This run uses the IHP SG13G2 PDK with a modified .lib file. The gates' delay, capacitance and power values were changed, so the results differ from those of the original IHP SG13G2. The other PDK files (.lef, .gds, wire RC) are unchanged.

--- config.mk ---
export PLATFORM = ihp-sg13g2
export DESIGN_NAME = mem_region_decoder_flat
export DESIGN_NICKNAME = d
export VERILOG_FILES = /design/src/rtl/mem_region_decoder_pkg.sv /design/src/rtl/mem_region_decoder_if.sv /design/src/rtl/mem_region_decoder_region_match.sv /design/src/rtl/mem_region_decoder.sv /design/src/flat_wrapper.sv
export SDC_FILE = /design/constraint.sdc
export NUM_CORES = 1
export LEC_CHECK = 0
export BUFFER_PORTS_ARGS = -buffer_cell sg13g2_buf_4
export CORE_UTILIZATION = 52
export DETAILED_ROUTE_END_ITERATION = 8
export GPL_ROUTABILITY_DRIVEN = 0
export LIB_FILES = /design/modified/sg13g2_stdcell_typ_1p20V_25C.lib
export PLACE_DENSITY = 0.9
export SETUP_SLACK_MARGIN = 0.3
export SYNTH_ARGS = -nofsm -noshare
export SYNTH_HDL_FRONTEND = slang
export SYNTH_SLANG_ARGS = --single-unit
--- constraint.sdc ---
create_clock -name clk -period 1.03 [get_ports clk]
set_input_delay 0 -clock clk [delete_from_list [all_inputs] [get_ports clk]]
set_output_delay 0 -clock clk [all_outputs]
set_load 0.01 [all_outputs]
--- src/rtl/mem_region_decoder_pkg.sv ---
// Shared types and default memory map for the memory region decoder.
// Holds the FSM state encoding, the default region table and the
// select-width helper used to size region indices.
package mem_region_pkg;

    // Access sequencing states
    typedef enum logic [1:0] {
        ST_IDLE   = 2'd0,
        ST_ACTIVE = 2'd1,
        ST_DONE   = 2'd2,
        ST_ERR    = 2'd3
    } state_e;

    localparam int DEF_ADDR_W  = 32;
    localparam int DEF_NUM_REG = 4;
    localparam int DEF_WAIT_W  = 4;

    // Default map, region 0 in the least significant slice:
    //   r0 0x1000_0000..0x13FF_FFFF  r1 0x1400_0000..0x17FF_FFFF
    //   r2 0x4802_2000..0x4802_2FFF  r3 0x44E1_0000..0x44E1_1FFF
    localparam logic [DEF_NUM_REG*DEF_ADDR_W-1:0] DEF_REG_BASE = {
        32'h44E1_0000, 32'h4802_2000, 32'h1400_0000, 32'h1000_0000
    };
    localparam logic [DEF_NUM_REG*DEF_ADDR_W-1:0] DEF_REG_LIMIT = {
        32'h44E1_1FFF, 32'h4802_2FFF, 32'h17FF_FFFF, 32'h13FF_FFFF
    };
    localparam logic [DEF_NUM_REG*DEF_WAIT_W-1:0] DEF_REG_WAIT = {
        4'd3, 4'd2, 4'd0, 4'd0
    };

    // Width of a region index: never narrower than one bit
    function automatic int sel_width(input int n);
        return (n <= 1) ? 1 : $clog2(n);
    endfunction

endpackage

--- src/rtl/mem_region_decoder_if.sv ---
// Request/chip-select bus of the memory region decoder.
// The requester uses the master modport, the decoder the slave modport.
interface mem_region_decoder_if
    import mem_region_pkg::*;
#(
    parameter int ADDR_W  = DEF_ADDR_W,
    parameter int NUM_REG = DEF_NUM_REG,
    parameter int SEL_W   = sel_width(NUM_REG)
);
    logic                req_valid;
    logic [ADDR_W-1:0]   req_addr;
    logic                req_ready;
    logic [NUM_REG-1:0]  cs_n;
    logic [SEL_W-1:0]    sel_idx;
    logic                done;
    logic                decode_err;
    logic [7:0]          err_cnt;
    logic [ADDR_W-1:0]   last_err_addr;

    modport master (
        output req_valid, req_addr,
        input  req_ready, cs_n, sel_idx, done, decode_err, err_cnt, last_err_addr
    );

    modport slave (
        input  req_valid, req_addr,
        output req_ready, cs_n, sel_idx, done, decode_err, err_cnt, last_err_addr
    );

endinterface

--- src/rtl/mem_region_decoder_region_match.sv ---
// Combinational priority address matcher.
// Compares an address against every [base, limit] window (inclusive,
// unsigned) and reports whether any matched and the lowest matching index.
module region_match
    import mem_region_pkg::*;
#(
    parameter int ADDR_W  = DEF_ADDR_W,
    parameter int NUM_REG = DEF_NUM_REG,
    parameter logic [NUM_REG*ADDR_W-1:0] REG_BASE  = DEF_REG_BASE,
    parameter logic [NUM_REG*ADDR_W-1:0] REG_LIMIT = DEF_REG_LIMIT,
    parameter int SEL_W   = sel_width(NUM_REG)
) (
    input  logic [ADDR_W-1:0] addr_i,
    output logic              hit_o,
    output logic [SEL_W-1:0]  idx_o
);

    // Scan from the highest index down so the lowest overlapping region wins
    always_comb begin
        hit_o = 1'b0;
        idx_o = '0;
        for (int i = NUM_REG - 1; i >= 0; i--) begin
            if ((addr_i >= REG_BASE[i*ADDR_W +: ADDR_W]) &&
                (addr_i <= REG_LIMIT[i*ADDR_W +: ADDR_W])) begin
                hit_o = 1'b1;
                idx_o = SEL_W'(i);
            end
        end
    end

endmodule

--- src/rtl/mem_region_decoder.sv ---
// Memory region decoder top.
// Accepts one access at a time, decodes it against the region table,
// asserts the matching active-low chip select for the region's wait
// states plus one cycle, then pulses done. Misses pulse decode_err and
// are counted and logged. Every output comes straight from a register.
module mem_region_decoder
    import mem_region_pkg::*;
#(
    parameter int ADDR_W  = DEF_ADDR_W,
    parameter int NUM_REG = DEF_NUM_REG,
    parameter logic [NUM_REG*ADDR_W-1:0] REG_BASE  = DEF_REG_BASE,
    parameter logic [NUM_REG*ADDR_W-1:0] REG_LIMIT = DEF_REG_LIMIT,
    parameter int WAIT_W  = DEF_WAIT_W,
    parameter logic [NUM_REG*WAIT_W-1:0] REG_WAIT  = DEF_REG_WAIT
) (
    input  logic                 clk,
    input  logic                 nRESET,
    mem_region_decoder_if.slave  bus
);

    localparam int SEL_W = sel_width(NUM_REG);

    // Miss counter that sticks at its maximum instead of wrapping
    function automatic logic [7:0] sat_inc(input logic [7:0] v);
        return (v == 8'hFF) ? v : v + 8'd1;
    endfunction

    state_e              state_q;
    logic [WAIT_W-1:0]   cnt_q;
    logic                ready_q;
    logic [NUM_REG-1:0]  cs_n_q;
    logic [SEL_W-1:0]    sel_q;
    logic                done_q;
    logic                err_q;
    logic [7:0]          err_cnt_q;
    logic [ADDR_W-1:0]   last_err_q;

    logic                match_hit;
    logic [SEL_W-1:0]    match_idx;
    logic [WAIT_W-1:0]   wait_d;
    logic [NUM_REG-1:0]  cs_n_d;
    logic [7:0]          err_cnt_d;
    logic                accept;

    region_match #(
        .ADDR_W    (ADDR_W),
        .NUM_REG   (NUM_REG),
        .REG_BASE  (REG_BASE),
        .REG_LIMIT (REG_LIMIT),
        .SEL_W     (SEL_W)
    ) u_match (
        .addr_i (bus.req_addr),
        .hit_o  (match_hit),
        .idx_o  (match_idx)
    );

    // req_ready is high exactly in IDLE, so this is the acceptance strobe
    assign accept    = bus.req_valid && ready_q;
    assign err_cnt_d = sat_inc(err_cnt_q);

    // Wait-state count and chip-select pattern of the region being hit
    always_comb begin
        wait_d = '0;
        for (int i = 0; i < NUM_REG; i++) begin
            if (match_idx == SEL_W'(i)) begin
                wait_d = REG_WAIT[i*WAIT_W +: WAIT_W];
            end
        end
        cs_n_d = ~(NUM_REG'(1) << match_idx);
    end

    // Access FSM with registered outputs; reset aborts any access at once
    always_ff @(posedge clk or negedge nRESET) begin
        if (!nRESET) begin
            state_q    <= ST_IDLE;
            cnt_q      <= '0;
            ready_q    <= 1'b1;
            cs_n_q     <= '1;
            sel_q      <= '0;
            done_q     <= 1'b0;
            err_q      <= 1'b0;
            err_cnt_q  <= '0;
            last_err_q <= '0;
        end else begin
            done_q <= 1'b0;
            err_q  <= 1'b0;
            case (state_q)
                ST_IDLE: begin
                    if (accept) begin
                        ready_q <= 1'b0;
                        if (match_hit) begin
                            state_q <= ST_ACTIVE;
                            sel_q   <= match_idx;
                            cs_n_q  <= cs_n_d;
                            cnt_q   <= wait_d;
                        end else begin
                            state_q    <= ST_ERR;
                            err_q      <= 1'b1;
                            err_cnt_q  <= err_cnt_d;
                            last_err_q <= bus.req_addr;
                        end
                    end
                end
                ST_ACTIVE: begin
                    // Select stays low for the loaded count plus one cycle
                    if (cnt_q == '0) begin
                        state_q <= ST_DONE;
                        cs_n_q  <= '1;
                        done_q  <= 1'b1;
                    end else begin
                        cnt_q <= cnt_q - WAIT_W'(1);
                    end
                end
                ST_DONE: begin
                    state_q <= ST_IDLE;
                    ready_q <= 1'b1;
                end
                ST_ERR: begin
                    state_q <= ST_IDLE;
                    ready_q <= 1'b1;
                end
                default: begin
                    state_q <= ST_IDLE;
                    ready_q <= 1'b1;
                    cs_n_q  <= '1;
                end
            endcase
        end
    end

    assign bus.req_ready     = ready_q;
    assign bus.cs_n          = cs_n_q;
    assign bus.sel_idx       = sel_q;
    assign bus.done          = done_q;
    assign bus.decode_err    = err_q;
    assign bus.err_cnt       = err_cnt_q;
    assign bus.last_err_addr = last_err_q;

endmodule

--- src/flat_wrapper.sv ---
// flat-port wrapper written by rule: the top's interface ports become plain ports
module mem_region_decoder_flat import mem_region_pkg::*;
#(
    parameter int ADDR_W  = DEF_ADDR_W,
    parameter int NUM_REG = DEF_NUM_REG,
    parameter logic [NUM_REG*ADDR_W-1:0] REG_BASE  = DEF_REG_BASE,
    parameter logic [NUM_REG*ADDR_W-1:0] REG_LIMIT = DEF_REG_LIMIT,
    parameter int WAIT_W  = DEF_WAIT_W,
    parameter logic [NUM_REG*WAIT_W-1:0] REG_WAIT  = DEF_REG_WAIT
)
  (clk, nRESET, bus_req_valid, bus_req_addr, bus_req_ready, bus_cs_n, bus_sel_idx, bus_done, bus_decode_err, bus_err_cnt, bus_last_err_addr);
  mem_region_decoder_if #(.ADDR_W(ADDR_W), .NUM_REG(NUM_REG)) bus_i ();
  input  logic clk;
  input  logic nRESET;
  input wire logic [$bits(bus_i.req_valid)-1:0] bus_req_valid;
  input wire logic [$bits(bus_i.req_addr)-1:0] bus_req_addr;
  output wire logic [$bits(bus_i.req_ready)-1:0] bus_req_ready;
  output wire logic [$bits(bus_i.cs_n)-1:0] bus_cs_n;
  output wire logic [$bits(bus_i.sel_idx)-1:0] bus_sel_idx;
  output wire logic [$bits(bus_i.done)-1:0] bus_done;
  output wire logic [$bits(bus_i.decode_err)-1:0] bus_decode_err;
  output wire logic [$bits(bus_i.err_cnt)-1:0] bus_err_cnt;
  output wire logic [$bits(bus_i.last_err_addr)-1:0] bus_last_err_addr;
  assign bus_i.req_valid = bus_req_valid;
  assign bus_i.req_addr = bus_req_addr;
  assign bus_req_ready = bus_i.req_ready;
  assign bus_cs_n = bus_i.cs_n;
  assign bus_sel_idx = bus_i.sel_idx;
  assign bus_done = bus_i.done;
  assign bus_decode_err = bus_i.decode_err;
  assign bus_err_cnt = bus_i.err_cnt;
  assign bus_last_err_addr = bus_i.last_err_addr;
  mem_region_decoder #(.ADDR_W(ADDR_W), .NUM_REG(NUM_REG), .REG_BASE(REG_BASE), .REG_LIMIT(REG_LIMIT), .WAIT_W(WAIT_W), .REG_WAIT(REG_WAIT)) u_core (.clk(clk), .nRESET(nRESET), .bus(bus_i));
endmodule
--- ihp-sg13g2_excerpts/config.mk ---
# From ihp-sg13g2/config.mk (excerpt)
# The design's config.mk overrides what is set with ?=.
export DONT_USE_CELLS += \
sg13g2_lgcp_1 \
sg13g2_sighold \
sg13g2_slgcp_1 \
sg13g2_dfrbp_2
export IO_PLACER_V ?= Metal2
export IO_PLACER_H ?= Metal3
export MIN_ROUTING_LAYER    ?= Metal2
export MAX_ROUTING_LAYER    ?= Metal5
--- ihp-sg13g2_excerpts/tech.lef ---
# From ihp-sg13g2/lef/sg13g2_tech.lef (excerpt)
LAYER Metal1
  TYPE ROUTING ;
  DIRECTION HORIZONTAL ;
  PITCH 0.42 ;
  WIDTH 0.16 ;
END Metal1
LAYER Metal2
  TYPE ROUTING ;
  DIRECTION VERTICAL ;
  PITCH 0.48 ;
  WIDTH 0.20 ;
END Metal2
LAYER Metal3
  TYPE ROUTING ;
  DIRECTION HORIZONTAL ;
  PITCH 0.42 ;
  WIDTH 0.20 ;
END Metal3
LAYER Metal4
  TYPE ROUTING ;
  DIRECTION VERTICAL ;
  PITCH 0.48 ;
  WIDTH 0.20 ;
END Metal4
LAYER Metal5
  TYPE ROUTING ;
  DIRECTION HORIZONTAL ;
  PITCH 0.42 ;
  WIDTH 0.20 ;
END Metal5
# From ihp-sg13g2/lef/sg13g2_stdcell.lef (excerpt)
SITE CoreSite
  CLASS CORE ;
  SIZE 0.48 BY 3.78 ;
END CoreSite
--- ihp-sg13g2_excerpts/setRC.tcl ---
# From ihp-sg13g2/setRC.tcl (excerpt)
# kohm/um and pF/um, for estimates until the routed wires are extracted.
set_layer_rc -layer Metal2 -resistance 2.53519E-03 -capacitance 1.69121E-04
set_layer_rc -layer Metal3 -resistance 1.54329E-03 -capacitance 1.82832E-04
set_layer_rc -layer Metal4 -resistance 6.31424E-04 -capacitance 1.66454E-04
set_layer_rc -layer Metal5 -resistance 6.84051E-04 -capacitance 8.57431E-05
set_wire_rc -signal -resistance 2.07259E-03 -capacitance 1.73072E-04
set_wire_rc -clock -resistance 2.48603E-03 -capacitance 1.44812E-04
--- ihp-sg13g2_excerpts/modified/cells.lib ---
/* Modified .lib (not the original IHP SG13G2 values) */
/* An excerpt, not the whole library; the values are the modified ones that the flow read. It holds,
   for a selection of cell families, the type with the most total area after synthesis of run 1.
   Some cells of the worst setup path after layout of run 1 are included. Delay tables are given for
   some arcs of that path, cut to the rows and columns near its slews and loads. Of an arc's
   conditions, only those that set its delay on the path are kept. The other tables are samples, cut
   to their first index points. Other cells, attributes and tables are omitted. */
/* /design/modified/sg13g2_stdcell_typ_1p20V_25C.lib (modified) */
library (sg13g2_stdcell_typ_1p20V_25C) {
  delay_model : table_lookup;
  capacitive_load_unit (1,pf);
  leakage_power_unit : "1pW";
  time_unit : "1ns";
  voltage_unit : "1V";
  input_threshold_pct_fall : 50;
  input_threshold_pct_rise : 50;
  nom_voltage : 1.2;
  output_threshold_pct_fall : 50;
  output_threshold_pct_rise : 50;
  slew_lower_threshold_pct_fall : 20;
  slew_lower_threshold_pct_rise : 20;
  slew_upper_threshold_pct_fall : 80;
  slew_upper_threshold_pct_rise : 80;
  power_lut_template (POWER_7x7ds1) {
    variable_1 : input_transition_time;
    variable_2 : total_output_net_capacitance;
  }
  lu_table_template (TIMING_DELAY_7x7ds1) {
    variable_1 : input_net_transition;
    variable_2 : total_output_net_capacitance;
  }
  power_lut_template (passive_POWER_7x1ds1) {
    variable_1 : input_transition_time;
  }
  cell (sg13g2_a21o_1) {
    area : 12.7008;
    cell_leakage_power : 201.036;
    pin (X) {
      direction : "output";
      function : "((A1*A2)+B1)";
      timing () {
        related_pin : "A1";
        timing_sense : positive_unate;
        timing_type : combinational;
        cell_rise (TIMING_DELAY_7x7ds1) {
          index_1 ("0.0186, 0.0966, 0.174");
          index_2 ("0.001, 0.0234, 0.039");
          values ( \
            "0.0613842, 0.11511, 0.148559", \
            "0.0886487, 0.142469, 0.175903", \
            "0.107971, 0.162645, 0.196104" \
          );
        }
      }
    }
    pin (A1) {
      direction : "input";
      capacitance : 0.00402202;
    }
    pin (A2) {
      direction : "input";
      capacitance : 0.00415486;
    }
    pin (B1) {
      direction : "input";
      capacitance : 0.00389481;
    }
  }
  cell (sg13g2_and4_1) {
    area : 14.5152;
    cell_leakage_power : 116.97;
    pin (X) {
      direction : "output";
      function : "(A*B*C*D)";
      timing () {
        related_pin : "A";
        timing_sense : positive_unate;
        timing_type : combinational;
        cell_rise (TIMING_DELAY_7x7ds1) {
          index_1 ("0.0186, 0.0966, 0.174");
          index_2 ("0.001, 0.0234, 0.039");
          values ( \
            "0.0773724, 0.133722, 0.164708", \
            "0.0978248, 0.154641, 0.185572", \
            "0.114529, 0.171969, 0.203106" \
          );
        }
      }
    }
    pin (A) {
      direction : "input";
      capacitance : 0.00284372;
    }
    pin (B) {
      direction : "input";
      capacitance : 0.00299495;
    }
    pin (C) {
      direction : "input";
      capacitance : 0.00298943;
    }
    pin (D) {
      direction : "input";
      capacitance : 0.00299898;
    }
  }
  cell (sg13g2_buf_16) {
    area : 45.36;
    pin (X) {
      direction : "output";
      function : "A";
      timing () {
        related_pin : "A";
        timing_sense : positive_unate;
        timing_type : combinational;
        cell_fall (TIMING_DELAY_7x7ds1) {
          index_1 ("0.0186, 0.0966");
          index_2 ("0.001, 0.3744");
          values ( \
            "0.0650166, 0.133447", \
            "0.103162, 0.172925" \
          );
        }
      }
    }
    pin (A) {
      direction : "input";
      capacitance : 0.0192664;
    }
  }
  cell (sg13g2_buf_8) {
    area : 23.5872;
    cell_leakage_power : 422.541;
    pin (X) {
      direction : "output";
      function : "A";
      timing () {
        related_pin : "A";
        timing_sense : positive_unate;
        timing_type : combinational;
        cell_fall (TIMING_DELAY_7x7ds1) {
          index_1 ("0.0966, 0.174");
          index_2 ("0.001, 0.1872");
          values ( \
            "0.103204, 0.17196", \
            "0.128685, 0.19967" \
          );
        }
      }
      internal_power () {
        related_pin : "A";
        rise_power (POWER_7x7ds1) {
          index_1 ("0.0186, 0.0966");
          index_2 ("0.001, 0.1872");
          values ( \
            "0.0579424, 0.0645692", \
            "0.056801, 0.0613865" \
          );
        }
      }
    }
    pin (A) {
      direction : "input";
      capacitance : 0.00967933;
    }
  }
  cell (sg13g2_dfrbpq_1) {
    area : 48.9888;
    cell_leakage_power : 510.516;
    pin (Q) {
      direction : "output";
      function : "IQ";
    }
    pin (CLK) {
      direction : "input";
      capacitance : 0.00310204;
      internal_power () {
        rise_power (passive_POWER_7x1ds1) {
          index_1 ("0.0186, 0.0966, 0.174");
          values ( \
            "0.01889, 0.0182295, 0.0182746" \
          );
        }
      }
    }
    pin (D) {
      direction : "input";
      capacitance : 0.00158997;
    }
    pin (RESET_B) {
      direction : "input";
      capacitance : 0.00569706;
    }
    ff (IQ,IQN) {
      clear : "RESET_B'";
      clocked_on : "CLK";
      next_state : "D";
    }
  }
  cell (sg13g2_dfrbpq_2) {
    area : 50.8032;
    pin (Q) {
      direction : "output";
      function : "IQ";
      timing () {
        related_pin : "CLK";
        timing_sense : non_unate;
        timing_type : rising_edge;
        cell_fall (TIMING_DELAY_7x7ds1) {
          index_1 ("0.0186, 0.0966, 0.174");
          index_2 ("0.001, 0.0468");
          values ( \
            "0.18014, 0.247503", \
            "0.220723, 0.288008", \
            "0.248063, 0.315343" \
          );
        }
      }
    }
    pin (CLK) {
      direction : "input";
      capacitance : 0.00311255;
    }
    pin (D) {
      direction : "input";
      capacitance : 0.00159407;
    }
    pin (RESET_B) {
      direction : "input";
      capacitance : 0.00574641;
    }
    ff (IQ,IQN) {
      clear : "RESET_B'";
      clocked_on : "CLK";
      next_state : "D";
    }
  }
  cell (sg13g2_inv_1) {
    area : 5.4432;
    cell_leakage_power : 42.8422;
    pin (Y) {
      direction : "output";
      function : "!(A)";
      timing () {
        related_pin : "A";
        timing_sense : negative_unate;
        timing_type : combinational;
        cell_rise (TIMING_DELAY_7x7ds1) {
          index_1 ("0.0186, 0.0966, 0.174");
          index_2 ("0.001, 0.0234");
          values ( \
            "0.0117219, 0.0483912", \
            "0.022705, 0.072606", \
            "0.0281918, 0.0917871" \
          );
        }
      }
    }
    pin (A) {
      direction : "input";
      capacitance : 0.00407178;
    }
  }
  cell (sg13g2_mux2_1) {
    area : 18.144;
    cell_leakage_power : 243.876;
    pin (X) {
      direction : "output";
      function : "(!S*A0)+(S*A1)";
      timing () {
        related_pin : "A0";
        timing_sense : positive_unate;
        timing_type : combinational;
        cell_rise (TIMING_DELAY_7x7ds1) {
          index_1 ("0.0186, 0.0966, 0.174");
          index_2 ("0.001, 0.0234, 0.039");
          values ( \
            "0.0528785, 0.100146, 0.129856", \
            "0.0766482, 0.124138, 0.153913", \
            "0.0928234, 0.140911, 0.170782" \
          );
        }
      }
      internal_power () {
        related_pin : "S";
        rise_power (POWER_7x7ds1) {
          index_1 ("0.0186, 0.0966, 0.174");
          index_2 ("0.001, 0.0234");
          values ( \
            "0.012889, 0.0134295", \
            "0.0127593, 0.0132724", \
            "0.012715, 0.0131275" \
          );
        }
      }
    }
    pin (A0) {
      direction : "input";
      capacitance : 0.00328105;
    }
    pin (A1) {
      direction : "input";
      capacitance : 0.00340384;
    }
    pin (S) {
      direction : "input";
      capacitance : 0.00595937;
    }
  }
  cell (sg13g2_nand2_1) {
    area : 7.2576;
    cell_leakage_power : 86.1203;
    pin (Y) {
      direction : "output";
      function : "!(A*B)";
    }
    pin (A) {
      direction : "input";
      capacitance : 0.00303023;
    }
    pin (B) {
      direction : "input";
      capacitance : 0.00312703;
    }
  }
  cell (sg13g2_nand2b_1) {
    area : 9.072;
    pin (Y) {
      direction : "output";
      function : "!(!A_N*B)";
      timing () {
        related_pin : "A_N";
        timing_sense : positive_unate;
        timing_type : combinational;
        cell_fall (TIMING_DELAY_7x7ds1) {
          index_1 ("0.0186, 0.0966, 0.174");
          index_2 ("0.001, 0.0234");
          values ( \
            "0.0451082, 0.114254", \
            "0.0682978, 0.137871", \
            "0.0826848, 0.152472" \
          );
        }
      }
    }
    pin (A_N) {
      direction : "input";
      capacitance : 0.00235429;
    }
    pin (B) {
      direction : "input";
      capacitance : 0.00317664;
    }
  }
  cell (sg13g2_nor2_1) {
    area : 7.2576;
    cell_leakage_power : 80.4358;
    pin (Y) {
      direction : "output";
      function : "!(A+B)";
    }
    pin (A) {
      direction : "input";
      capacitance : 0.00316231;
    }
    pin (B) {
      direction : "input";
      capacitance : 0.00303582;
    }
  }
  cell (sg13g2_nor3_2) {
    area : 16.3296;
    pin (Y) {
      direction : "output";
      function : "!(A+B+C)";
      timing () {
        related_pin : "C";
        timing_sense : negative_unate;
        timing_type : combinational;
        cell_rise (TIMING_DELAY_7x7ds1) {
          index_1 ("0.0186, 0.0966");
          index_2 ("0.001, 0.0468, 0.078");
          values ( \
            "0.0291677, 0.159721, 0.246178", \
            "0.0438023, 0.178189, 0.265097" \
          );
        }
      }
    }
    pin (A) {
      direction : "input";
      capacitance : 0.00599008;
    }
    pin (B) {
      direction : "input";
      capacitance : 0.00598187;
    }
    pin (C) {
      direction : "input";
      capacitance : 0.00579472;
    }
  }
  cell (sg13g2_o21ai_1) {
    area : 9.072;
    cell_leakage_power : 149.435;
    pin (Y) {
      direction : "output";
      function : "!((A1+A2)*B1)";
      timing () {
        related_pin : "A1";
        timing_sense : negative_unate;
        timing_type : combinational;
        cell_rise (TIMING_DELAY_7x7ds1) {
          index_1 ("0.0186, 0.0966");
          index_2 ("0.001, 0.0234");
          values ( \
            "0.0601573, 0.201264", \
            "0.0858135, 0.230429" \
          );
        }
      }
      timing () {
        related_pin : "B1";
        timing_sense : negative_unate;
        timing_type : combinational;
        when : "(!A1 * A2)";
        cell_fall (TIMING_DELAY_7x7ds1) {
          index_1 ("0.0186, 0.0966");
          index_2 ("0.001, 0.0234");
          values ( \
            "0.0274793, 0.112879", \
            "0.0461868, 0.148415" \
          );
        }
      }
    }
    pin (A1) {
      direction : "input";
      capacitance : 0.00357384;
    }
    pin (A2) {
      direction : "input";
      capacitance : 0.00354104;
    }
    pin (B1) {
      direction : "input";
      capacitance : 0.00340221;
    }
  }
  cell (sg13g2_or3_2) {
    area : 14.5152;
    cell_leakage_power : 115.862;
    pin (X) {
      direction : "output";
      function : "(A+B+C)";
      timing () {
        related_pin : "A";
        timing_sense : positive_unate;
        timing_type : combinational;
        cell_rise (TIMING_DELAY_7x7ds1) {
          index_1 ("0.0186, 0.0966");
          index_2 ("0.001, 0.0468, 0.078");
          values ( \
            "0.04766, 0.0948006, 0.122914", \
            "0.0756768, 0.12327, 0.151302" \
          );
        }
      }
    }
    pin (A) {
      direction : "input";
      capacitance : 0.00271497;
    }
    pin (B) {
      direction : "input";
      capacitance : 0.00264762;
    }
    pin (C) {
      direction : "input";
      capacitance : 0.00251655;
    }
  }
  cell (sg13g2_xnor2_1) {
    area : 14.5152;
    cell_leakage_power : 122.703;
    pin (Y) {
      direction : "output";
      function : "!(A^B)";
      timing () {
        related_pin : "A";
        timing_sense : non_unate;
        timing_type : combinational;
        cell_rise (TIMING_DELAY_7x7ds1) {
          index_1 ("0.0186, 0.0966");
          index_2 ("0.001, 0.0234, 0.039");
          values ( \
            "0.056028, 0.192007, 0.284637", \
            "0.0843959, 0.22514, 0.318145" \
          );
        }
      }
    }
    pin (A) {
      direction : "input";
      capacitance : 0.00680237;
    }
    pin (B) {
      direction : "input";
      capacitance : 0.00615686;
    }
  }
}
The following results are with the modified .lib, not the original.
== The excerpt's cells in the synthesized netlist of run 1 ==
Instances and area
  dfrbpq_1: number 55, total area 2694.4 µm²
  mux2_1: number 34, total area 616.9 µm²
  buf_8: number 5, total area 117.9 µm²
  nor2_1: number 15, total area 108.9 µm²
  nand2_1: number 10, total area 72.6 µm²
  inv_1: number 13, total area 70.8 µm²
  a21o_1: number 5, total area 63.5 µm²
  nand2b_1: number 7, total area 63.5 µm²
  o21ai_1: number 7, total area 63.5 µm²
  buf_16: number 1, total area 45.4 µm²
  xnor2_1: number 3, total area 43.5 µm²
  and4_1: number 1, total area 14.5 µm²
  or3_2: number 1, total area 14.5 µm²
  other types (19): number 45, total area 536.9 µm²
  total: number 202, total area 4526.8 µm²

== Worst setup path after layout of run 1, arc by arc ==
Extracted parasitics: loads include the wires, and delays are computed at the effective capacitance, not at the whole load.
Start of the path
  kind: register to register
  launch clock arrival: 0.2535 ns
Arcs
  dfrbpq_2: timing arc CLK to Q, edge in and out rise to fall, input wire delay 0.0000 ns, input transition 0.0585 ns, load 0.0120 pF, arc delay 0.2170 ns
  nand2b_1: timing arc A_N to Y, edge in and out fall to fall, input wire delay 0.0001 ns, input transition 0.0343 ns, load 0.0116 pF, arc delay 0.0826 ns
  nor3_2: timing arc C to Y, edge in and out fall to rise, input wire delay 0.0001 ns, input transition 0.0566 ns, load 0.0111 pF, arc delay 0.0654 ns
  o21ai_1: timing arc B1 to Y, edge in and out rise to fall, input wire delay 0.0002 ns, input transition 0.0668 ns, load 0.0175 pF, arc delay 0.1094 ns
  buf_8: timing arc A to X, edge in and out fall to fall, input wire delay 0.0004 ns, input transition 0.1149 ns, load 0.0696 pF, arc delay 0.1342 ns
  buf_16: timing arc A to X, edge in and out fall to fall, input wire delay 0.0015 ns, input transition 0.0442 ns, load 0.0320 pF, arc delay 0.0831 ns
  buf_16: timing arc A to X, edge in and out fall to fall, input wire delay 0.0008 ns, input transition 0.0233 ns, load 0.0427 pF, arc delay 0.0749 ns
  o21ai_1: timing arc A1 to Y, edge in and out fall to rise, input wire delay 0.0004 ns, input transition 0.0244 ns, load 0.0141 pF, arc delay 0.1449 ns
At the end point
  data arrival time: 1.1688 ns
  data required time: 1.1214 ns
  setup slack: -0.0474 ns

The following results are with the modified .lib, not the original.
==> results of run 1 <==
==> cell usage in the layout (no fill, tap or decap), types with 7 or more instances in the layout <==
cell and n:
nor2_2 8, buf_1 40, dlygate4sd3_1 32, buf_4 94
buf_8 16, nand2_1 8, nor2_1 7, nand2b_1 7
buf_2 19, dfrbpq_1 49, o21ai_1 7, mux2_1 34
inv_1 12
==> per-layer routing <==
layer   up-vias  global-route usage [%]  part of all wire (%)
Metal1     1139                       -                     -
Metal2     1210                    30.5                    54
Metal3      172                    14.0                    38
Metal4        7                   0.959                   8.4
Metal5        -                       0                  0.23
==> state kept, by name, indices dropped and copies added, names as in the netlist <==
register / flops
u_core.bus.cs_n: 4
u_core.bus.decode_err: 1
u_core.bus.done: 1
u_core.bus.err_cnt: 8
u_core.bus.last_err_addr: 32
u_core.bus.req_ready: 1
u_core.bus.sel_idx: 2
u_core.cnt_q: 4
u_core.state_q: 2
==> area by class of cell <==
type	instances	area [um^2]	area share, %
multi-input cells	126	1670	22.6
clock buffers	16	183	2.47
repair buffers	190	2770	37.4
flip-flops and latches	55	2710	36.5
inverters	13	72.6	0.980
==> cell families (layout without fill, tap and decap cells) <==
kind of cell / Yosys count / count (layout) / share of synthesized area [%]
and+or+nand+nor: 63 / 63 / 13.3
xor gates and xnor gates: 5 / 5 / 1.60
muxes: 38 / 38 / 15.4
AOI/OAI and AO/OA: 20 / 20 / 4.65
DFF: 55 / 55 / 59.5
buffers and inverters: 21 / 219 / 5.49
==> power breakdown <==
group,internal (uW),total (uW),switching (uW)
registers,7120,7630,512
clock network,640,1190,552
logic,3720,5330,1610
==> critical path: stages (launching register included) <==
cell and delay, ns:
dfrbpq_2 0.22, nand2b_1 0.08, nor3_2 0.07, o21ai_1 0.11
buf_8 0.13, buf_16 0.08, buf_16 0.07, o21ai_1 0.14
==> worst paths after layout <==
check                                                         start                                        to  slack, ns
max                                u_core.bus.req_ready$_DFFE_PN1P_  u_core.bus.last_err_addr[27]$_DFFE_PN0P_      -0.05
min                                                bus_req_addr[28]  u_core.bus.last_err_addr[28]$_DFFE_PN0P_       0.05
max reg2reg                        u_core.bus.req_ready$_DFFE_PN1P_  u_core.bus.last_err_addr[27]$_DFFE_PN0P_      -0.05
min reg2reg                u_core.bus.last_err_addr[29]$_DFFE_PN0P_  u_core.bus.last_err_addr[29]$_DFFE_PN0P_       0.32
max in group asynchronous                                    nRESET             u_core.state_q[0]$_DFFE_PN0P_       0.61
min in group asynchronous                                    nRESET  u_core.bus.last_err_addr[28]$_DFFE_PN0P_       0.09
==> what timing repair did <==
| item | in CTS | in global routing |
|---|---|---|
| pin swaps | 13 | 13 |
| hold buffers | 32 | 0 |
| endpoints found under the hold margin | 33 | 0 |
| gates resized for setup | 39 | 25 |
| endpoints found under the setup margin | 52 | 56 |
| setup buffers | 23 | 17 |
==> synthesized netlist by cell type (3+ instances only) <==
cell | number | area [um^2]
a21o_1 | 5 | 63.5
a21oi_1 | 4 | 36.3
a22oi_1 | 3 | 32.5
buf_8 | 5 | 118
dfrbpq_1 | 55 | 2690
inv_1 | 13 | 70.8
mux2_1 | 34 | 617
mux2_2 | 4 | 79.8
nand2_1 | 10 | 72.6
nand2b_1 | 7 | 63.5
nand3_1 | 6 | 54.4
nand4_1 | 3 | 32.7
nor2_1 | 15 | 109
nor3_1 | 6 | 54.4
nor4_2 | 3 | 65.3
o21ai_1 | 7 | 63.5
xnor2_1 | 3 | 43.5
==> through the flow <==
stage | power, uW | hold slack, ns | instance area [um^2]
after floorplan | 9380 | 0.103 | 4570
after global placement | 11100 | 0.166 | 5910
after detailed placement | 11200 | 0.167 | 5910
after CTS | 13100 | 0.0150 | 7040
after global routing | 14500 | 0.0259 | 7410
final | 14200 | 0.0452 | 7410
==> results.ini, run 1 <==
[timing]
drv_fanout=0
period_share_pct=105
rsz0062_at_grt=yes
slew_violations=0
finClkSkew_ns=0.00546
final.min_clock_period_ns=1.08
tightest_slew_ns=0.264
hold_viol_final=0
final.setup.worst_slack_ns=-0.0474
finalSetupViolations=26
tns_ns=-0.663
fmax_mhz=928
slew_headroom_pct=89.5

[route]
dr_wl_metal4_mm=1.19
drt_pass1_iterations=4
wirelength_mm=14.1
num_vias=2528
wl_per_cell_um=35.3
metal3_length_mm=5.30
avgViaCountPerCell=6.32
ant_nets=0
wl_metal2_mm=7.59
drt-initial-drc-count=253
drc=0

[placed_design]
hpwl_mm=7.48
io_buffers=83
dp_cells=312
pre_cts_ws_ns=-0.0550

[synthesis]
yosysWarnings=1
syn-num-nets=237
syn_inst=202
synth-seq-cells=55
synthesis.area_mm2=0.00453
synth_ff_type=dfrbpq_1
synth.distinct_cells=32
yosysSeqAreaShare_pct=59.5
avgSynthCellArea_um2=22.4

[finish]
drive_gt1_share_pct=42.5
syn_to_final_growth_pct=63.6
antenna_cells=0
final-instance-count-excl-fill=400
fillers=198
layout.nets=430
fin_util_pct=88.1

[floorplanning]
nWellTaps=0
start_util_pct=53.9
row_count=24
die_x_um=128
dieArea_mm2=0.0165
coreArea_mm2=0.00840
ios=84
die_h_um=128

[flow_run]
max_cap_violations=0

[outcome]
outcome=finished with violations
violations=setup timing

[power]
p_per_area_mw_per_mm2=1910
ir_drop_uv=23500
p_leak_uw=0.134

[worst_setup_path]
cp-start-kind=register
cp-end-kind=register
critPathKind=reg -> reg
cp.arrival_ns=1.17
cp_max_fo=7
required_ns=1.12
r2r_cells=7

[global_route]
first_global_vias=2441
grt_pass1_wl_mm=18.9
grt_usage_pct=10.8
antenna_found_initial=0
grt_start_max_net_pins=9
grt_overflow=0

[worst_hold_path]
hold_depth=3
hold_class=in -> reg

[cts]
cts_tree=done
cts_root_buf=buf_4
path_clk_slew_ns=0.06
ctsLongestPathBuffers=2
insertion_delay_ns=0.26
cts_max_level=3
cts.sinks=55
cts_made_buffers=9

Power figures use the tool's default switching activity.
==> inputs of run 2 (changes only) <==
Settings changed: CELL_PAD_IN_SITES_DETAIL_PLACEMENT set to 1, CELL_PAD_IN_SITES_GLOBAL_PLACEMENT set to 2, CORE_UTILIZATION 52 to 35, PLACE_DENSITY 0.9 to 0.88.
The following results are with the modified .lib, not the original.
==> run 2 against run 1 <==
Compared with the run above:
- the flow now finishes without violations
- critical path type unchanged
- critical endpoint is now u_core.bus.last_err_addr[19]$_DFFE_PN0P_
- cell count fell by 3.5%
- via count decreased by 16%
- setup slack better by 0.13 ns
==> results.ini, run 2 (same netlist as run 1, synthesis figures left out) <==
[outcome]
outcome=finished clean

[floorplanning]
ios=84  ; unchanged
start_util_pct=36.5  ; -17 points
dieArea_mm2=0.0221  ; +34%
die_x_um=149  ; +16%
die_h_um=149  ; +16%
row_count=29  ; +21%
nWellTaps=0  ; unchanged
coreArea_mm2=0.0124  ; +48%

[cts]
path_clk_slew_ns=0.05  ; about the same
cts_max_level=3  ; unchanged
insertion_delay_ns=0.26  ; about the same
ctsLongestPathBuffers=2  ; unchanged
cts.sinks=55  ; unchanged
cts_made_buffers=9  ; unchanged
cts_root_buf=buf_4
cts_tree=done

[route]
drt-initial-drc-count=142  ; -44%
avgViaCountPerCell=5.47  ; -13%
ant_nets=0  ; unchanged
wirelength_mm=10.9  ; -23%
wl_per_cell_um=28.2  ; -20%
drc=0  ; unchanged
drt_pass1_iterations=4  ; unchanged
num_vias=2113  ; -16%

[finish]
fin_area_mm2=0.00714  ; -3.6%
final_common_cell=buf_4
layout.nets=417  ; -3.0%
largest_register_ffs=32  ; unchanged
drive_gt1_share_pct=39.9  ; -2.6 points
antenna_cells=0  ; unchanged
syn_to_final_growth_pct=57.7
layout.cells.most_common_list=93 x buf_4, 48 x dfrbpq_1, 40 x buf_1, 34 x mux2_1, 33 x dlygate4sd3_1

[global_route]
grt_pass1_wl_mm=15.9  ; -16%
grt_usage_pct=6.61  ; -4.2 points
antenna_found_initial=0  ; unchanged
first_global_vias=2264  ; -7.3%
grt_start_max_net_pins=9  ; unchanged
grt_overflow=0  ; unchanged

[power]
power_uw=13300  ; -6.1%
p_leak_uw=0.351  ; +160%
p_per_area_mw_per_mm2=1860  ; -2.6%
ir_drop_uv=15400  ; -35%

[timing]
tightest_slew_ns=0.246  ; -0.0180 ns
slew_violations=0  ; unchanged
period_share_pct=91.6  ; -13 points
finClkSkew_ns=0.00976  ; +0.00430 ns
final.min_clock_period_ns=0.944  ; -0.134 ns
slew_headroom_pct=90.2  ; +0.72 points
rsz0062_at_grt=yes
whs_ns=0.0313  ; -0.0139 ns
fmax_mhz=1060  ; +14%
finalSetupViolations=0  ; -100%
drv_fanout=0  ; unchanged
hold_viol_final=0  ; unchanged

[placed_design]
placed_area_mm2=0.00591  ; about the same
hpwl_mm=7.69  ; +2.7%
io_buffers=83  ; unchanged

[worst_setup_path]
cp_max_fo=8  ; +1
cp-start-kind=register
cp-end-kind=register
worstSetupStartpoint=u_core.bus.req_ready$_DFFE_PN1P_
critPathKind=reg -> reg
required_ns=1.17  ; +0.05 ns
cp.arrival_ns=1.08  ; -0.09 ns
worstReg2RegStart=u_core.bus.req_ready$_DFFE_PN1P_

[worst_hold_path]
min_from=bus_req_addr[29]
hold_class=in -> reg

[flow_run]
max_cap_violations=0  ; unchanged

==> run 2: power breakdown <==
part / switching, uW / total, uW / internal, uW
registers: 412 / 7540 / 7130
logic: 1320 / 4620 / 3300
clock network: 508 / 1130 / 621
total: 2240 / 13300 / 11000
==> run 2: critical path: stages (launching register included) <==
cell      delay, ns
dfrbpq_1       0.20
nand2b_2       0.07
nor3_2         0.02
o21ai_1        0.05
buf_4          0.16
buf_1          0.11
buf_8          0.09
mux2_2         0.12
==> run 2: timing repair <==
item | CTS | global route
hold endpoints to repair | 34 | 0
hold buffers | 33 | 0
pin swaps | 16 | 9
gates resized for setup | 23 | 19
setup buffers | 20 | 12
endpoints found under the setup margin | 54 | 57
==> run 2: final timing paths <==
check	depth (start not counted)	to	slack, ns
min in group asynchronous	2	u_core.bus.last_err_addr[18]$_DFFE_PN0P_	0.05
setup / recovery	7	u_core.bus.last_err_addr[19]$_DFFE_PN0P_	0.09
max in group asynchronous	3	u_core.bus.err_cnt[0]$_DFFE_PN0P_	0.66
hold / removal	5	u_core.bus.cs_n[1]$_DFFE_PN1P_	0.03
setup reg to reg	7	u_core.bus.last_err_addr[19]$_DFFE_PN0P_	0.09
hold reg to reg	1	u_core.bus.last_err_addr[8]$_DFFE_PN0P_	0.31
==> run 2: layout make-up <==
class	instances	area [um^2]
clock buffers	15	176
fillers	741	5280
inverters	13	78.0
multi-input cells	126	1660
flip-flops and latches	55	2710
repair buffers	177	2510
==> run 2: per-layer routing <==
layer   wire length (um)  global-route usage [%]  vias to the layer above
Metal3              4390                    9.47                       27
Metal5                 0                       0                        -
Metal4               178                       0                        0
Metal1                 -                       -                     1108
Metal2              6320                    18.0                      978
==> run 2: stage by stage <==
stage | TNS [ns] | instances | util [%] | setup slack (ns)
floorplan | 0 | 202 | - | 0.142
global placement | 0 | 306 | 47.6 | 0.00911
detailed placement | -0.0107 | 306 | 47.6 | -0.00998
CTS | 0 | 374 | 55.4 | 0.0997
global route | 0 | 386 | 57.5 | 0.0276
finish | 0 | 386 | 57.5 | 0.0864
==> inputs of run 3 (changes only) <==
Settings changed: CORE_ASPECT_RATIO set to 1.25, CORE_MARGIN set to 20.
The following results are with the modified .lib, not the original.
==> run 3 against run 2 <==
Compared with the run above:
- sequential power is essentially flat
- sequential share of layout area grew 0.11 points
- global-route usage is 0.43 points higher
- wire length rose by 19%
- die area grew 7.1%
- final area fell by 0.36%
- clock skew about the same
- utilization rose by 0.58 points
- critical path depth unchanged
- via count is 8.8% higher
- critical endpoint is now u_core.bus.last_err_addr[8]$_DFFE_PN0P_
==> results.ini, run 3 (same netlist as run 1, synthesis figures left out) <==
[outcome]
outcome=finished clean

[route]
drc=0  ; unchanged
drt_pass1_iterations=4  ; unchanged
wirelength_mm=13.0  ; +19%
num_vias=2298  ; +8.8%
ant_nets=0  ; unchanged
drt-initial-drc-count=128  ; -9.9%
avgViaCountPerCell=5.94  ; +8.5%
wl_per_cell_um=33.5  ; +19%

[finish]
largest_register_ffs=32  ; unchanged
fillers=755  ; +1.9%
syn_to_final_growth_pct=57.2
layout.nets=417  ; unchanged
drive_gt1_share_pct=40.6  ; +0.67 points
final_common_cell=buf_4
layout.cells.most_common_list=94 x buf_4, 49 x dfrbpq_1, 38 x buf_1, 34 x mux2_1, 33 x dlygate4sd3_1
final-instance-count-excl-fill=387  ; +0.26%
antenna_cells=0  ; unchanged

[floorplanning]
coreArea_mm2=0.0123  ; -1.3%
start_util_pct=37.0  ; +0.50 points
dieArea_mm2=0.0237  ; +7.1%
die_h_um=167  ; +12%
row_count=32  ; +10%
die_x_um=142  ; -4.7%
ios=84  ; unchanged
nWellTaps=0  ; unchanged

[timing]
fmax_mhz=972  ; -8.3%
finClkSkew_ns=0.00943  ; -0.000338 ns
hold_viol_final=0  ; unchanged
tightest_slew_ns=0.270  ; +0.0242 ns
rsz0062_at_grt=yes
drv_fanout=0  ; unchanged
whs_ns=0.0180  ; -0.0132 ns
period_share_pct=99.9  ; +8.3 points
slew_violations=0  ; unchanged
final.min_clock_period_ns=1.03  ; +0.0855 ns
finalSetupViolations=0  ; unchanged
slew_headroom_pct=89.2  ; -0.97 points

[cts]
cts_max_level=3  ; unchanged
cts.sinks=55  ; unchanged
cts_root_buf=buf_4
ctsLongestPathBuffers=2  ; unchanged
insertion_delay_ns=0.26  ; about the same
cts_tree=done
cts_made_buffers=9  ; unchanged
path_clk_slew_ns=0.06  ; about the same

[worst_hold_path]
hold_class=in -> reg

[placed_design]
dp_cells=304  ; -0.65%
io_buffers=83  ; unchanged
hpwl_mm=8.33  ; +8.3%

[power]
p_seq_share_pct=56.2  ; -0.6 points
netSwitchingFraction_pct=17.8  ; +0.95 points
power.share.combinational_pct=35.0  ; +0.2 points
p_per_area_mw_per_mm2=1890  ; +1.7%
p_leak_uw=0.337  ; -4.0%
clockPowerShare_pct=8.7  ; +0.2 points
p_int_uw=11100  ; +0.16%
ir_drop_uv=19900  ; +29%
switching_power_uw=2400  ; +7.0%

[worst_setup_path]
cp.arrival_ns=1.16  ; +0.08 ns
crit_path_end=u_core.bus.last_err_addr[8]$_DFFE_PN0P_
cp_max_fo=7  ; -1
cp-start-kind=register
r2r_cells=7  ; unchanged
r2r_setup_slack_ns=0.0009  ; -0.09 ns
required_ns=1.16  ; about the same
worstReg2RegEnd=u_core.bus.last_err_addr[8]$_DFFE_PN0P_
worstReg2RegStart=u_core.bus.req_ready$_DFFE_PN1P_
critPathKind=reg -> reg
cp-end-kind=register
worstSetupStartpoint=u_core.bus.req_ready$_DFFE_PN1P_

[global_route]
first_global_vias=2355  ; +4.0%
grt_overflow=0  ; unchanged
antenna_found_initial=0  ; unchanged
grt_start_max_net_pins=9  ; unchanged
grt_usage_pct=7.04  ; +0.43 points
grt_pass1_wl_mm=18.1  ; +14%

[flow_run]
max_cap_violations=0  ; unchanged

run 3: changes by cell type in the layout (fill, tap and decap cells not counted), sizes merged:
| cell | change |
|---|---|
| buf | +1 |
run 3: power by group through the flow:
stage / clock network (uW) / registers (uW) / logic, uW
2_1_floorplan: 0 / 7660 / 1720
3_3_place_gp: 0 / 7610 / 3570
3_5_place_dp: 0 / 7620 / 3640
4_1_cts: 1170 / 7550 / 4280
5_1_grt: 1260 / 7640 / 4950
6_report: 1180 / 7570 / 4720
run 3: how the worst min path moves through the flow:
stage,from,end,slack (ns),cells past startpoint
after floorplan,nRESET,u_core.bus.cs_n[0]$_DFFE_PN1P_,0.10,0
after global placement,bus_req_addr[0],u_core.bus.last_err_addr[0]$_DFFE_PN0P_,0.17,2
after detailed placement,bus_req_addr[0],u_core.bus.last_err_addr[0]$_DFFE_PN0P_,0.17,2
after CTS,bus_req_valid,u_core.state_q[1]$_DFFE_PN0P_,-0.03,5
after global routing,bus_req_addr[28],u_core.bus.cs_n[1]$_DFFE_PN1P_,0.005,4
final,bus_req_addr[28],u_core.bus.cs_n[1]$_DFFE_PN1P_,0.02,4
run 3: what timing repair did:
item | CTS | global route
setup buffers | 24 | 10
resized for setup | 23 | 18
hold buffers | 33 | 0
pin swaps | 13 | 11
setup endpoints to repair | 54 | 53
hold endpoints to repair | 35 | 0
run 3: worst max-delay path, cell delays in order, from the launching register on:
cell and delay (ns):
dfrbpq_1 0.21, nand2b_2 0.09, nor3_2 0.08, o21ai_1 0.11, buf_2 0.13, buf_8 0.10
buf_16 0.09, mux2_1 0.10
run 3: layout make-up:
cell class | instances | area [um^2] | area share [%]
Sequential cell | 55 | 2710 | 38.0
Inverter | 13 | 74.4 | 1.05
Multi-Input combinational cell | 126 | 1670 | 23.5
Timing Repair Buffer | 177 | 2480 | 34.9
Clock buffer | 16 | 183 | 2.58
run 3: layer usage:
metal	routed length (um)	share of wire, %	GRT usage [%]	vias to the layer above
Metal5	0	0	0	-
Metal4	351	2.7	0	0
Metal3	4850	37	9.03	61
Metal2	7760	60	20.4	1128
Metal1	-	-	-	1109
run 3: metrics by stage:
step           area, um^2  utilization, %  setup TNS (ns)  power, uW  setup slack (ns)
3_3_place_gp         5860            47.8          -0.129      11200           -0.0250
3_5_place_dp         5860            47.8           -1.23      11300           -0.0573
2_1_floorplan        4570               -               0       9380             0.142
5_1_grt              7110            58.1          -0.670      13800           -0.0547
4_1_cts              6900            56.3               0      13000            0.0655
6_report             7110            58.1               0      13500          0.000922
